### src/rtl/wb_arbiter_2m_pkg.sv
// Shared constants for the two-master Wishbone arbiter.
//  - WB_DWIDTH / WB_SWIDTH / WB_AWIDTH : default bus widths
//  - ST_IDLE / ST_GNT0 / ST_GNT1       : grant FSM encodings
package wb_arbiter_2m_pkg;

    localparam int WB_DWIDTH = 32;
    localparam int WB_SWIDTH = WB_DWIDTH / 8;
    localparam int WB_AWIDTH = 30;

    localparam logic [1:0] ST_IDLE = 2'd0;
    localparam logic [1:0] ST_GNT0 = 2'd1;
    localparam logic [1:0] ST_GNT1 = 2'd2;

endpackage

### src/rtl/wb_arbiter_2m_watchdog.sv
// wb_watchdog: counts consecutive cycles a granted strobe goes unacknowledged.
//  i_ck   clock
//  i_rb   asynchronous active-low reset
//  i_clr  clear the count (no grant, strobe low, or ack); has priority
//  i_en   granted strobe is pending this cycle
//  o_hit  this is cycle TO_CYC-1 of an unacknowledged strobe
// o_hit deliberately ignores i_clr: i_clr carries the slave ack, and the hit
// gates the slave strobe, which would otherwise close a combinational loop.
module wb_watchdog #(
    parameter int TO_CYC = 16
) (
    input  logic i_ck,
    input  logic i_rb,
    input  logic i_clr,
    input  logic i_en,
    output logic o_hit
);

    localparam int CW = (TO_CYC > 2) ? $clog2(TO_CYC) : 1;
    localparam logic [CW-1:0] LAST = CW'(TO_CYC - 1);

    logic [CW-1:0] cnt_q, cnt_d;

    assign o_hit = i_en && (cnt_q == LAST);

    always_comb begin
        cnt_d = cnt_q;
        if (i_clr || !i_en) begin
            cnt_d = '0;
        end else if (o_hit) begin
            cnt_d = '0;
        end else begin
            cnt_d = cnt_q + CW'(1);
        end
    end

    always_ff @(posedge i_ck or negedge i_rb) begin
        if (!i_rb) begin
            cnt_q <= '0;
        end else begin
            cnt_q <= cnt_d;
        end
    end

endmodule

### src/rtl/wb_arbiter_2m.sv
// wb_arbiter_2m: two-master Wishbone arbiter in front of one slave.
//  M0 = instruction fetch, M1 = load/store. Registered round-robin grant held
//  for the whole bus cycle; a watchdog aborts cycles the slave never acks.
//  i_ck / i_rb                      clock / async active-low reset
//  i_mX_cyc/stb/we/sel/adr/dat      master X request
//  o_mX_dat/ack/err                 master X response (err = 1-cycle timeout)
//  o_s_cyc/stb/we/sel/adr/dat       slave request (all zero when idle)
//  i_s_dat / i_s_ack                slave response
module wb_arbiter_2m
    import wb_arbiter_2m_pkg::*;
#(
    parameter int DWIDTH = WB_DWIDTH,
    parameter int SWIDTH = WB_SWIDTH,
    parameter int AWIDTH = WB_AWIDTH,
    parameter int TO_CYC = 16
) (
    input  logic              i_ck,
    input  logic              i_rb,
    input  logic              i_m0_cyc,
    input  logic              i_m0_stb,
    input  logic              i_m0_we,
    input  logic [SWIDTH-1:0] i_m0_sel,
    input  logic [AWIDTH-1:0] i_m0_adr,
    input  logic [DWIDTH-1:0] i_m0_dat,
    output logic [DWIDTH-1:0] o_m0_dat,
    output logic              o_m0_ack,
    output logic              o_m0_err,
    input  logic              i_m1_cyc,
    input  logic              i_m1_stb,
    input  logic              i_m1_we,
    input  logic [SWIDTH-1:0] i_m1_sel,
    input  logic [AWIDTH-1:0] i_m1_adr,
    input  logic [DWIDTH-1:0] i_m1_dat,
    output logic [DWIDTH-1:0] o_m1_dat,
    output logic              o_m1_ack,
    output logic              o_m1_err,
    output logic              o_s_cyc,
    output logic              o_s_stb,
    output logic              o_s_we,
    output logic [SWIDTH-1:0] o_s_sel,
    output logic [AWIDTH-1:0] o_s_adr,
    output logic [DWIDTH-1:0] o_s_dat,
    input  logic [DWIDTH-1:0] i_s_dat,
    input  logic              i_s_ack
);

    logic [1:0] state_q, state_d;
    logic       last_q, last_d;    // 1 = M1 owned the bus last

    logic gnt0, gnt1, gnt_any;
    logic own_stb;
    logic wd_hit, err;

    assign gnt0    = (state_q == ST_GNT0);
    assign gnt1    = (state_q == ST_GNT1);
    assign gnt_any = gnt0 | gnt1;
    assign own_stb = gnt1 ? i_m1_stb : (gnt0 & i_m0_stb);

    wb_watchdog #(.TO_CYC(TO_CYC)) u_wd (
        .i_ck  (i_ck),
        .i_rb  (i_rb),
        .i_clr (~gnt_any | ~own_stb | i_s_ack),
        .i_en  (gnt_any & own_stb),
        .o_hit (wd_hit)
    );

    // An ack landing on the expiry cycle wins, so ack and err never coincide.
    assign err = wd_hit & ~i_s_ack;

    // Request mux: idle drives zeros so the slave never sees stale fields.
    always_comb begin
        o_s_cyc = 1'b0;
        o_s_stb = 1'b0;
        o_s_we  = 1'b0;
        o_s_sel = '0;
        o_s_adr = '0;
        o_s_dat = '0;
        if (gnt0) begin
            o_s_cyc = i_m0_cyc;
            o_s_stb = i_m0_stb & ~wd_hit;
            o_s_we  = i_m0_we;
            o_s_sel = i_m0_sel;
            o_s_adr = i_m0_adr;
            o_s_dat = i_m0_dat;
        end else if (gnt1) begin
            o_s_cyc = i_m1_cyc;
            o_s_stb = i_m1_stb & ~wd_hit;
            o_s_we  = i_m1_we;
            o_s_sel = i_m1_sel;
            o_s_adr = i_m1_adr;
            o_s_dat = i_m1_dat;
        end
    end

    // Return demux: acks arriving while idle (abandoned beats) go nowhere.
    assign o_m0_ack = i_s_ack & gnt0;
    assign o_m1_ack = i_s_ack & gnt1;
    assign o_m0_err = err & gnt0;
    assign o_m1_err = err & gnt1;
    assign o_m0_dat = gnt0 ? i_s_dat : '0;
    assign o_m1_dat = gnt1 ? i_s_dat : '0;

    // Grant FSM. Owners always pass through IDLE, giving one dead cycle
    // between different masters.
    always_comb begin
        state_d = state_q;
        last_d  = last_q;
        case (state_q)
            ST_IDLE: begin
                if (i_m0_cyc && (!i_m1_cyc || last_q)) begin
                    state_d = ST_GNT0;
                    last_d  = 1'b0;
                end else if (i_m1_cyc) begin
                    state_d = ST_GNT1;
                    last_d  = 1'b1;
                end
            end
            ST_GNT0: if (!i_m0_cyc || err) state_d = ST_IDLE;
            ST_GNT1: if (!i_m1_cyc || err) state_d = ST_IDLE;
            default: state_d = ST_IDLE;
        endcase
    end

    always_ff @(posedge i_ck or negedge i_rb) begin
        if (!i_rb) begin
            state_q <= ST_IDLE;
            last_q  <= 1'b1;
        end else begin
            state_q <= state_d;
            last_q  <= last_d;
        end
    end

endmodule
### config.mk
export PLATFORM = asap7
export DESIGN_NAME = wb_arbiter_2m
export DESIGN_NICKNAME = d
export VERILOG_FILES = /design/src/rtl/wb_arbiter_2m_pkg.sv /design/src/rtl/wb_arbiter_2m_watchdog.sv /design/src/rtl/wb_arbiter_2m.sv
export SDC_FILE = /design/constraint.sdc
export NUM_CORES = 1
export LEC_CHECK = 0
export BUFFER_PORTS_ARGS = -buffer_cell BUFx2_ASAP7_75t_R
export CAP_MARGIN = 20
export CORE_ASPECT_RATIO = 0.9
export CORE_MARGIN = 1.2
export CORE_UTILIZATION = 31
export CORNER = TC
export CTS_CLUSTER_SIZE = 40
export DETAILED_ROUTE_END_ITERATION = 12
export HOLD_SLACK_MARGIN = 6.0
export PLACE_DENSITY_LB_ADDON = 0.15
export SKIP_LAST_GASP = 1
export SLEW_MARGIN = 10
export SYNTH_ARGS = -nofsm -noshare
export SYNTH_HDL_FRONTEND = slang
export SYNTH_HIERARCHICAL = 1
export SYNTH_MINIMUM_KEEP_SIZE = 0
export SYNTH_SLANG_ARGS = --single-unit
### constraint.sdc
# times in ps, capacitances in fF
create_clock -name i_ck -period 385 [get_ports i_ck]
set_input_delay 0 -clock i_ck [delete_from_list [all_inputs] [get_ports i_ck]]
set_output_delay 0 -clock i_ck [all_outputs]
set_load 2 [all_outputs]
After elaboration in Yosys (flattened, before gate mapping)

Cells that the tools add are included.

$add $sub $neg: 1
Equality and inequality tests: 6
Multiplexer cells: 24
Bitwise operators: 16
Reduce and logical (&&, ||, !) cells: 13

Operators with widths:

| operator            | number |
|---|---|
| $mux 32             | 4 |
| $mux 30             | 2 |
| $mux 4              | 4 |
| $and 1x1->1         | 9 |
| $mux 1              | 9 |
| $mux 2              | 4 |
| $pmux 2 s3          | 1 |
| $add 4x1->4 const B | 1 |
| $eq 4x4->1 const B  | 1 |
| $logic_or 1x1->1    | 4 |
| $ne 2x1->1 const B  | 2 |
| $not 1->1           | 4 |
| $logic_not 1->1     | 3 |
| $ne 3x3->1 const B  | 1 |
| $or 1x1->1          | 3 |
| $reduce_and 3->1    | 1 |
| $eq 2x1->1 const B  | 1 |
| $eq 2x2->1 const B  | 1 |
| $logic_and 1x1->1   | 2 |
| $logic_not 2->1     | 1 |
| $reduce_and 2->1    | 1 |
| $reduce_bool 2->1   | 1 |

Bits in registers: 7
Bits of input ports: 173
Logic and storage cells: 63

Logic depth before layout (Yosys ltp)

Gate-level depths: netlist of run 1.

Word-level depth: 9
Depth in mapped cells: 9

Cells and area by module

Netlist of run 1, hierarchy kept.

By module, submodules not included:

| module        | times used | cells an instance | area an instance (µm²) | seq. area each (µm²) |
|---|---|---|---|---|
| wb_arbiter_2m | 1          | 192               | 20.791                 | 1.137 |
| wb_watchdog   | 1          | 18                | 2.814                  | 1.516 |

Worst setup path after synthesis of run 1

No wires, ideal clock.

Kind: reg2reg
Start: reg state_q[1]
End: reg state_q[0]
Setup time: 8.1 ps
Data arrival time: 272.8 ps
Required time: 376.9 ps
Slack: 104.1 ps
Stages on the path, launching flop included: 10
Buffers on the path: 1
Clock period less this slack: 280.9 ps
Path through: DFFASRHQNx1 > BUFx2 > AND3x1 > OR2x2 > INVx1 > OR3x1 > INVx2 > INVx1 > OR3x1 > AND4x1

Longest elaborated chain between the ends: 9
Elaborated cells between the ends (all ways): 16

RTL lines:

| item                                | RTL line                                   | source |
|---|---|---|
| start, declared                     | wb_arbiter_2m.sv:47                        | `logic [1:0] state_q, state_d;` |
| start signal, assigned              | wb_arbiter_2m.sv:129                       | `state_q <= state_d;` |
| $eq 2x1->1                          | wb_arbiter_2m.sv:54                        | `assign gnt0 = (state_q == ST_GNT0);` |
| $and 1x1->1                         | wb_arbiter_2m.sv:57                        | `assign own_stb = gnt1 ? i_m1_stb : (gnt0 & i_m0_stb);` |
| $mux 1                              | wb_arbiter_2m.sv:57                        |  |
| $and 1x1->1 *                       | wb_arbiter_2m.sv:63                        | `.i_en (gnt_any & own_stb),` |
| $logic_and 1x1->1 *                 | wb_arbiter_2m_watchdog.sv:24               | `assign o_hit = i_en && (cnt_q == LAST);` |
| named net wd_hit                    | wb_arbiter_2m.sv:52                        | `logic wd_hit, err;` |
| $and 1x1->1 *                       | wb_arbiter_2m.sv:68                        | `assign err = wd_hit & ~i_s_ack;` |
| $logic_or 1x1->1 (on tied branches) | wb_arbiter_2m.sv:119, wb_arbiter_2m.sv:118 |  |
| $ne 2x1->1 (no source line)         | -                                          |  |
| $reduce_and 3->1 (no source line) * | -                                          |  |

The timed path passes the listed nets; every way through them passes the cells marked *.
A chain may end at the register's enable or synchronous reset.

Worst setup path after layout of run 1

Start: reg state_q[0]
End: out o_s_cyc

Longest elaborated chain between the ends: 3
Elaborated cells between the ends (all ways): 4

RTL lines:

| item          | RTL line            | source |
|---|---|---|
| $eq 2x2->1    | wb_arbiter_2m.sv:55 | `assign gnt1 = (state_q == ST_GNT1);` |
| $mux 1        | wb_arbiter_2m.sv:85 | `end else if (gnt1) begin` |
| $mux 1 *      | wb_arbiter_2m.sv:78 | `if (gnt0) begin` |
| end, declared | wb_arbiter_2m.sv:37 | `output logic o_s_cyc,` |

Every way passes the cells marked *; elsewhere a longest branch is shown, timed or not.

==> summary.txt, run 1 <==
Timing
  • Final period util: 88.3%
  • # setup viols final: 0
  • Final Max Tran Viols: 0
  • Final Hold Fails: 0
  • Setup Skew: 2.30 ps
  • RSZ-0062 raised after global routing: false
  • Worst slew margin: 60.9%
  • Sum Neg Setup Slack: 0 ps
  • WHS: 12.3 ps
  • Worst-margin pin slew: 125 ps
  • Period minus WS final: 340 ps
  • FMAX: 2.94 GHz

Placement
  • DPL Wire Length: 1220 um
  • I/O Buffers: roughly 310
  • Placer Congestion: 0.571
  • Cell total after placement: 562

Floorplanning
  • Core area: 73.9 um^2
  • Core Rows: 30
  • # IOs: 310
  • Initial Util: 31.9%
  • Die area: ~120 um^2
  • Width of the die: 11.6 um
  • Chip Height: 10.7 um

Global routing
  • First-pass GRT wire length: 2000 um
  • Vias in the first global route: 3488
  • Largest net degree at the start of global routing: 70
  • Overall Global Routing Usage: 12.8%
  • GRT Residual Overflow: 0

Routing
  • 1st-iter DRT viols: 104
  • WL final: approximately 1400 um
  • DR vias/cell: 6.79
  • TritonRoute pass-1 iters: 4
  • Routed wl M3: around 570 um
  • DR WL M4: about 280 um
  • Vias post-DR: 3889
  • DR WL/cell: around 2.5 um
  • Final antenna-violating net count: 0
  • Remaining DRCs: 0
  • Sum of routed wire segments on M2: 392 um

Setup path
  • Critical path arrival: 340 ps
  • CP endpoint kind: output pin
  • Setup crit start: state_q[0]
  • Required time of the worst setup path: a little under 400 ps
  • Critical path fanouts, max: 69
  • Crit Reg-Reg Startpoint: state_q[1]
  • Worst setup SP type: flip-flop
  • R2r setup slk: roughly 110 ps
  • Worst Setup Path Type: reg -> out

Clock network
  • TritonCTS clock tree: built
  • TritonCTS Sinks: 7
  • Clock Root Buffer: BUFx2
  • Worst skew pair latency: ~37 ps
  • Worst-path clk slew: 16 ps
  • Num CTS Buffers: 3
  • Total setup buffers inserted after CTS: 0
  • Clock buffer depth: 2
  • CTS-repair resized insts: 0
  • H-tree Lvls: 1
  • Hold buffers post-CTS: 7

Cells and area
  • N_diodes: 0
  • Share of post-route cells with drive strength above 1: 69.8%
  • Final #Nets: 687
  • Syn-to-layout area delta: 99.3%
  • Fill count: 444
  • Commonest non-fill, non-tap cell in the layout: BUFx2
  • Final core utilization: 63.6%
  • Final cell count without fillers: 573
  • Commonest non-fill, non-tap cells in the layout: 320 x BUFx2, 76 x AND3x1, 48 x AO22x1

Power and ir drop
  • Leak pwr: 42.4 nW
  • PD cells: 6600 mW/mm^2
  • Worst VDD drop: ~0.0016 V

Synthesis
  • Synth Register Bits: 7
  • Top cell type's share of synthesized area: 28.2%
  • YS warnings: 33
  • Yosys top cell by area: AND3x1
  • Synthesized area per cell: between 0.1 and 0.15 um^2
  • Seq/Total Area, Yosys: between 10% and 20%
  • Cell area after synthesis: 23.6 um^2
  • Synthesized netlist cell count: 210
  • Count of cell types in the netlist: 19
  • Synth area leaders: AND3x1 28%, AO22x1 27%, AO22x2 12%, DFFASRHQNx1 11%, BUFx2 7.1%

Worst hold path
  • Hold path startpoint: i_s_ack
  • Hold crit path type: in -> reg

Flow run
  • Max-cap violation count: 0

Status
  • Status: complete, no violations
## power breakdown
part | internal, W | total (W) | switching [W]
clock network | 0.0000105 | 0.0000187 | 0.00000820
logic | 0.000132 | 0.000269 | 0.000137
registers | 0.0000188 | 0.0000230 | 0.00000423
## area by class of cell
| type | instances | area, um^2 | share of cell area [%] |
|---|---|---|---|
| Tap cell | 60 | 1.75 | 3.72 |
| Tie cell | 7 | 0.306 | 0.651 |
| Clock buffer | 4 | 0.292 | 0.620 |
| Timing Repair Buffer | 322 | 23.6 | 50.1 |
| Sequential cell | 7 | 2.65 | 5.64 |
| Inverter | 10 | 0.510 | 1.08 |
| Multi-Input combinational cell | 163 | 18.0 | 38.2 |
## through the flow
| step | power, W | worst slack, ps | area, um^2 |
|---|---|---|---|
| after floorplan | 0.000187 | 104 | 23.8 |
| after global placement | 0.000290 | 114 | 46.2 |
| after detailed placement | 0.000292 | 109 | 46.2 |
| after CTS | 0.000312 | 64.5 | 47.0 |
| after global routing | 0.000323 | 42.1 | 47.0 |
| final | 0.000310 | 45.0 | 47.0 |
## worst max-delay path: stages, from the launching register on
cell         delay (ps)
DFFASRHQNx1          77
INVx3                13
BUFx3                45
AND2x4               65
AO22x1               45
BUFx2                22
## cell usage after synthesis, drive strengths merged
cell type and n:
OR3 5, AND3 76, INV 10, OA21 1, AO22 68, AND2 5
OAI21 3, OR2 1, AND4 2, XOR2 2, TIEHI 2, DFFASRHQN 7
BUF 28
## routing by layer
metal	global-route usage (%)	part of all wire [%]
M2	23.6	27
M3	22.7	39
M4	9.42	19
M5	7.99	14
M6	0	0
M7	0	0
## kinds of logic (layout without fill, tap and decap cells)
logic type             after synthesis  in the layout  synth area share (%)
buffers and inverters               38            336                  12.2
XOR/XNOR                             2              2                  1.36
AND/OR/NAND/NOR                     89             89                  33.8
flip-flops                           7              7                  11.2
other                                2              7                 0.371
AO/OA/AOI/OAI                       72             72                  41.0
## sequential cells by signal, summed over array words and instances (netlist names)
| register | count |
|---|---|
| u_wd/cnt_q | 4 |
| state_q | 2 |
| last_q | 1 |
## path summary, 6_finish.rpt
| kind | endpoint | depth (start not counted) |
|---|---|---|
| worst min-delay path | state_q[1] | 3 |
| worst min register to register | last_q | 1 |
| max in group asynchronous | last_q | 5 |
| worst max register to register | state_q[0] | 9 |
| min in group asynchronous | state_q[1] | 5 |
| worst max-delay path | o_s_cyc | 5 |
(Power assumes the default switching activity.)
==> inputs of run 2 (changes only) <==
==> constraint.sdc (replaced) <==
# times in ps, capacitances in fF
create_clock -name i_ck -period 385 [get_ports i_ck]
set_input_delay 0 -clock i_ck [delete_from_list [all_inputs] [get_ports i_ck]]
set_output_delay 0 -clock i_ck [all_outputs]
set_load 5 [all_outputs]
==> run 2 against run 1 <==
Die area unchanged. Core utilization decreased by 0.24 points. Non-clock buffer count decreased by 2. Sequential cell count unchanged. Worst setup slack improved by 4.6 ps. Final area decreased by 0.37%. Critical path type unchanged.
==> summary.txt, run 2 (synthesized netlist as in run 1, its figures left out) <==
Worst hold path
  • Hold Crit Depth: 3
  • Hold path startpoint: i_s_ack
  • WHS Endpoint: state_q[1]
  • Hold crit path type: in -> reg

Status
  • Status: complete, no violations

Cells and area
  • Commonest non-fill, non-tap cell in the layout: BUFx2
  • Final cell count without fillers: 571
  • N_diodes: 0
  • Final #Nets: 685
  • Share of post-route cells with drive strength above 1: 69.7%
  • Syn-to-layout area delta: 98.6%
  • Reg with most FFs: u_wd/cnt_q
  • Biggest regs: u_wd/cnt_q (4), state_q (2), last_q (1)
  • Commonest non-fill, non-tap cells in the layout: 320 x BUFx2, 76 x AND3x1, 48 x AO22x1
  • Number of flip-flops in the largest register: 4

Floorplanning
  • Chip Height: about 11 um
  • Core Rows: 30
  • # IOs: 310
  • Die area: 124 um^2
  • Width of the die: between 10 and 15 um
  • Initial Util: 31.9%
  • Core area: between 70 and 80 um^2

Setup path
  • Crit-path max cell delay: 78 ps
  • R2r setup slk: 112 ps
  • Critical path fanouts, max: approximately 70
  • Crit Reg-Reg Startpoint: state_q[0]
  • R2r worst-path depth: 9
  • Worst Setup Path Type: reg -> out
  • CP endpoint kind: output pin
  • Worst setup SP type: flip-flop
  • Reg2Reg Capture Point: state_q[1]
  • Worst path slowest cell: DFFASRHQNx1
  • Cells along the critical path: INVx3 > BUFx3 > AND2x4 > AO22x1 > BUFx2
  • Critical path arrival: 335 ps
  • Required time of the worst setup path: 385 ps

Routing
  • DR vias/cell: about 6.7
  • Final antenna-violating net count: 0
  • TritonRoute pass-1 iters: 3
  • Vias post-DR: 3813
  • Remaining DRCs: 0
  • 1st-iter DRT viols: a little over 100
  • WL final: 1420 um
  • DR WL/cell: 2.49 um

Global routing
  • Overall Global Routing Usage: 12.8%
  • Vias in the first global route: ~3500
  • Largest net degree at the start of global routing: 70
  • First-pass GRT wire length: 2010 um
  • GRT Residual Overflow: 0

Clock network
  • CTS-repair resized insts: 0
  • TritonCTS Sinks: 7
  • H-tree Lvls: 1
  • TritonCTS clock tree: built
  • Num CTS Buffers: 3
  • Total setup buffers inserted after CTS: 0
  • Worst skew pair latency: 37 ps
  • Clock buffer depth: 2
  • Clock Root Buffer: BUFx2
  • Worst-path clk slew: 15 ps

Timing
  • Period minus WS final: approximately 340 ps
  • Final Max Tran Viols: 0
  • Worst slew margin: 63.5%
  • Final period util: 87.1%
  • # setup viols final: 0
  • Sum Neg Setup Slack: 0 ps
  • Worst-margin pin slew: 117 ps
  • Setup Skew: around 1.8 ps
  • Final Hold Fails: 0
  • FMAX: 2.98 GHz
  • RSZ-0062 raised after global routing: false

Flow run
  • Max-cap violation count: 0

Power and ir drop
  • Leak pwr: around 42 nW
  • Worst VDD drop: ~0.0019 V
  • PD cells: 8240 mW/mm^2

Placement
  • DPL Wire Length: roughly 1200 um
  • Cell total after placement: 560
  • Placer Congestion: 0.580
  • I/O Buffers: between 300 and 400
## run 2: area by class of cell
class,instances,area (um^2)
fillers,431,27.0
repair buffers,320,23.4
multi-input cells,163,18.0
flip-flops and latches,7,2.65
well taps,60,1.75
inverters,10,0.510
tie cells,7,0.306
clock buffers,4,0.292
## run 2: routing by layer
layer,wire [um],global-route usage (%)
M7,0,0
M5,182,7.55
M4,268,8.94
M2,401,24.0
M3,568,23.0
M6,0,0
## run 2: worst max-delay path by stage
| stage | start | end | slack (ps) | cells past startpoint |
|---|---|---|---|---|
| floorplan | state_q[1] | state_q[0] | 104 | 9 |
| global placement | state_q[1] | o_s_adr[1] | 107 | 5 |
| detailed placement | state_q[1] | o_s_adr[2] | 104 | 5 |
| CTS | state_q[1] | o_s_adr[2] | 64 | 5 |
| global route | state_q[0] | o_s_cyc | 42 | 5 |
| finish | state_q[0] | o_s_cyc | 50 | 5 |
## run 2: stage by stage
step	cell area (um^2)	total power, W	setup WS [ps]	util (%)	hold slack, ps
after global routing	46.9	0.000399	41.8	63.4	14.1
after floorplan	23.8	0.000265	104	-	-26.7
final	46.9	0.000386	49.6	63.4	14.5
after detailed placement	46.1	0.000368	104	62.3	-0.512
after global placement	46.1	0.000367	107	62.3	-0.445
after CTS	46.9	0.000388	63.6	63.4	13.8
## run 2: critical path, delay by kind of cell, from the launching register on
| family | cells | cell delay, ps |
|---|---|---|
| AND/OR/NAND/NOR | 1 | 64 |
| AO/OA/AOI/OAI | 1 | 44 |
| buffers and inverters | 3 | 90 |
| flip-flops | 1 | 78 |
## run 2: what timing repair did
action                     in CTS  in global routing
hold buffers                    7                  0
hold endpoints to repair       10                  0
setup endpoints to repair       0                  0
## run 2: power breakdown
group	total, W	switching [W]	leakage [nW]	internal [W]
registers	0.0000229	0.00000417	1.07	0.0000188
logic	0.000345	0.000213	40.8	0.000132
clock network	0.0000186	0.00000817	0.273	0.0000104
==> inputs of run 3 (changes only) <==
Settings changed: CAP_MARGIN 20 to unset, CORE_ASPECT_RATIO 0.9 to 0.75.
==> run 3 against run 2 <==
Hold slack worse by 0.31 ps. First-iteration DRC count up 5.0%. Sequential cell count stayed put. Sequential share of layout area about the same. Highest routed layer unchanged. Largest cell class unchanged. Critical path type unchanged. Final area is 0.37% lower.
==> summary.txt, run 3 (synthesized netlist as in run 1, its figures left out) <==
Timing
  • Final Hold Fails: 0
  • Period minus WS final: 352 ps
  • Final period util: 91.5%
  • Final Max Tran Viols: 0
  • Worst-margin pin slew: between 100 and 150 ps
  • FMAX: around 2.8 GHz
  • # setup viols final: 0
  • Worst slew margin: 62.8%
  • Sum Neg Setup Slack: 0 ps
  • Setup Skew: 1.74 ps
  • RSZ-0062 raised after global routing: false

Placement
  • I/O Buffers: 309
  • Cell total after placement: 554
  • Placer Congestion: 0.596
  • DPL Wire Length: 1250 um

Floorplanning
  • Chip Height: 9.96 um
  • Core area: roughly 73 um^2
  • Die area: 124 um^2
  • # IOs: 310
  • Core Rows: 27
  • Width of the die: 12.5 um
  • Initial Util: about a third

Global routing
  • Vias in the first global route: 3456
  • Largest net degree at the start of global routing: 70
  • Overall Global Routing Usage: 12.8%
  • GRT Residual Overflow: 0
  • First-pass GRT wire length: 1980 um

Routing
  • Final antenna-violating net count: 0
  • DR vias/cell: 6.76
  • DR WL M4: about 240 um
  • 1st-iter DRT viols: 106
  • WL final: ~1500 um
  • TritonRoute pass-1 iters: 2
  • Highest routed layer: M5
  • Routed wl M3: 576 um
  • DR WL/cell: 2.57 um
  • Remaining DRCs: 0
  • Vias post-DR: 3820
  • Sum of routed wire segments on M2: between 400 and 500 um

Cells and area
  • Reg with most FFs: u_wd/cnt_q
  • Number of flip-flops in the largest register: 4
  • Biggest regs: u_wd/cnt_q (4), state_q (2), last_q (1)
  • Final #Nets: 685
  • Syn-to-layout area delta: 97.8%
  • Commonest non-fill, non-tap cell in the layout: BUFx2
  • Share of post-route cells with drive strength above 1: a little over two thirds
  • Final cell count without fillers: 565
  • N_diodes: 0
  • Commonest non-fill, non-tap cells in the layout: 320 x BUFx2, 76 x AND3x1, 48 x AO22x1
  • Final core utilization: 64.1%

Power and ir drop
  • Gate power share: 89.1%
  • PD cells: 8280 mW/mm^2
  • Leak pwr: 42.1 nW
  • Sw frac: 58.3%
  • Psw: approximately 0.00023 W
  • Sequential share of power: 6.1%
  • Clock power share: under 10%
  • Internal power: 0.000161 W
  • Worst VDD drop: ~0.0023 V

Worst hold path
  • Hold crit path type: in -> reg

Clock network
  • TritonCTS clock tree: built
  • H-tree Lvls: 1
  • Clock Root Buffer: BUFx2
  • Num CTS Buffers: 3
  • Clock buffer depth: 2
  • Worst skew pair latency: 37 ps
  • Worst-path clk slew: 15 ps
  • TritonCTS Sinks: 7

Setup path
  • Worst Setup Path Type: reg -> out
  • CP endpoint kind: output pin
  • Required time of the worst setup path: 385 ps
  • Critical path fanouts, max: 69
  • Critical path arrival: 352 ps
  • Worst setup SP type: flip-flop

Flow run
  • Max-cap violation count: 0

Status
  • Status: complete, no violations
## run 3: area by class of cell
| cell class | count | area (um^2) |
|---|---|---|
| multi-input combinational | 163 | 18.0 |
| tie | 7 | 0.306 |
| timing repair buffer | 320 | 23.4 |
| inverter | 10 | 0.510 |
| clock buffer | 4 | 0.292 |
| tap | 54 | 1.57 |
| fill | 425 | 26.1 |
| sequential | 7 | 2.65 |
## run 3: timing repair
| item | CTS | global route |
|---|---|---|
| endpoints found under the hold margin | 10 | 0 |
| setup buffers | 0 | 0 |
| hold buffers | 7 | 0 |
| gates resized for setup | 0 | 0 |
## run 3: per-stage QoR
stage / cell area [um^2] / setup WS, ps / total power (W) / hold WS, ps
CTS: 46.7 / 44.5 / 0.000389 / 14.3
finish: 46.7 / 32.7 / 0.000387 / 14.2
detailed placement: 45.9 / 88.0 / 0.000369 / -0.604
global placement: 45.9 / 90.6 / 0.000368 / -0.577
floorplan: 23.8 / 104 / 0.000265 / -26.7
global route: 46.7 / 25.0 / 0.000400 / 16.3
## run 3: final timing paths
path	startpoint	endpoint	slack, ps	depth (start not counted)
min reg2reg	last_q	last_q	64	1
max in group asynchronous	i_rb	last_q	336	5
max reg2reg	state_q[1]	state_q[0]	100	9
min in group asynchronous	i_rb	u_wd/cnt_q[3]	18	5
max	state_q[1]	o_s_adr[25]	33	4
min	i_m1_cyc	last_q	14	5
## run 3: metal layers
layer  vias to the layer above  GRT usage (%)
M4                         224           6.59
M2                        1747           23.9
M7                           -              0
M1                        1409              -
M3                         440           23.1
M5                           0           9.96
M6                           0              0
## run 3: worst max-delay path, cell delays in order, from the launching register on
cell         delay [ps]
DFFASRHQNx1          88
BUFx3                55
AND2x4               61
AO22x2               48
BUFx2                28
## run 3: power groups by stage
stage	Sequential (W)	Combinational, W	Clock, W
after floorplan	0.0000230	0.000242	0
after global routing	0.0000238	0.000357	0.0000196
after global placement	0.0000238	0.000344	0
after CTS	0.0000235	0.000346	0.0000188
final	0.0000235	0.000345	0.0000186
after detailed placement	0.0000238	0.000345	0
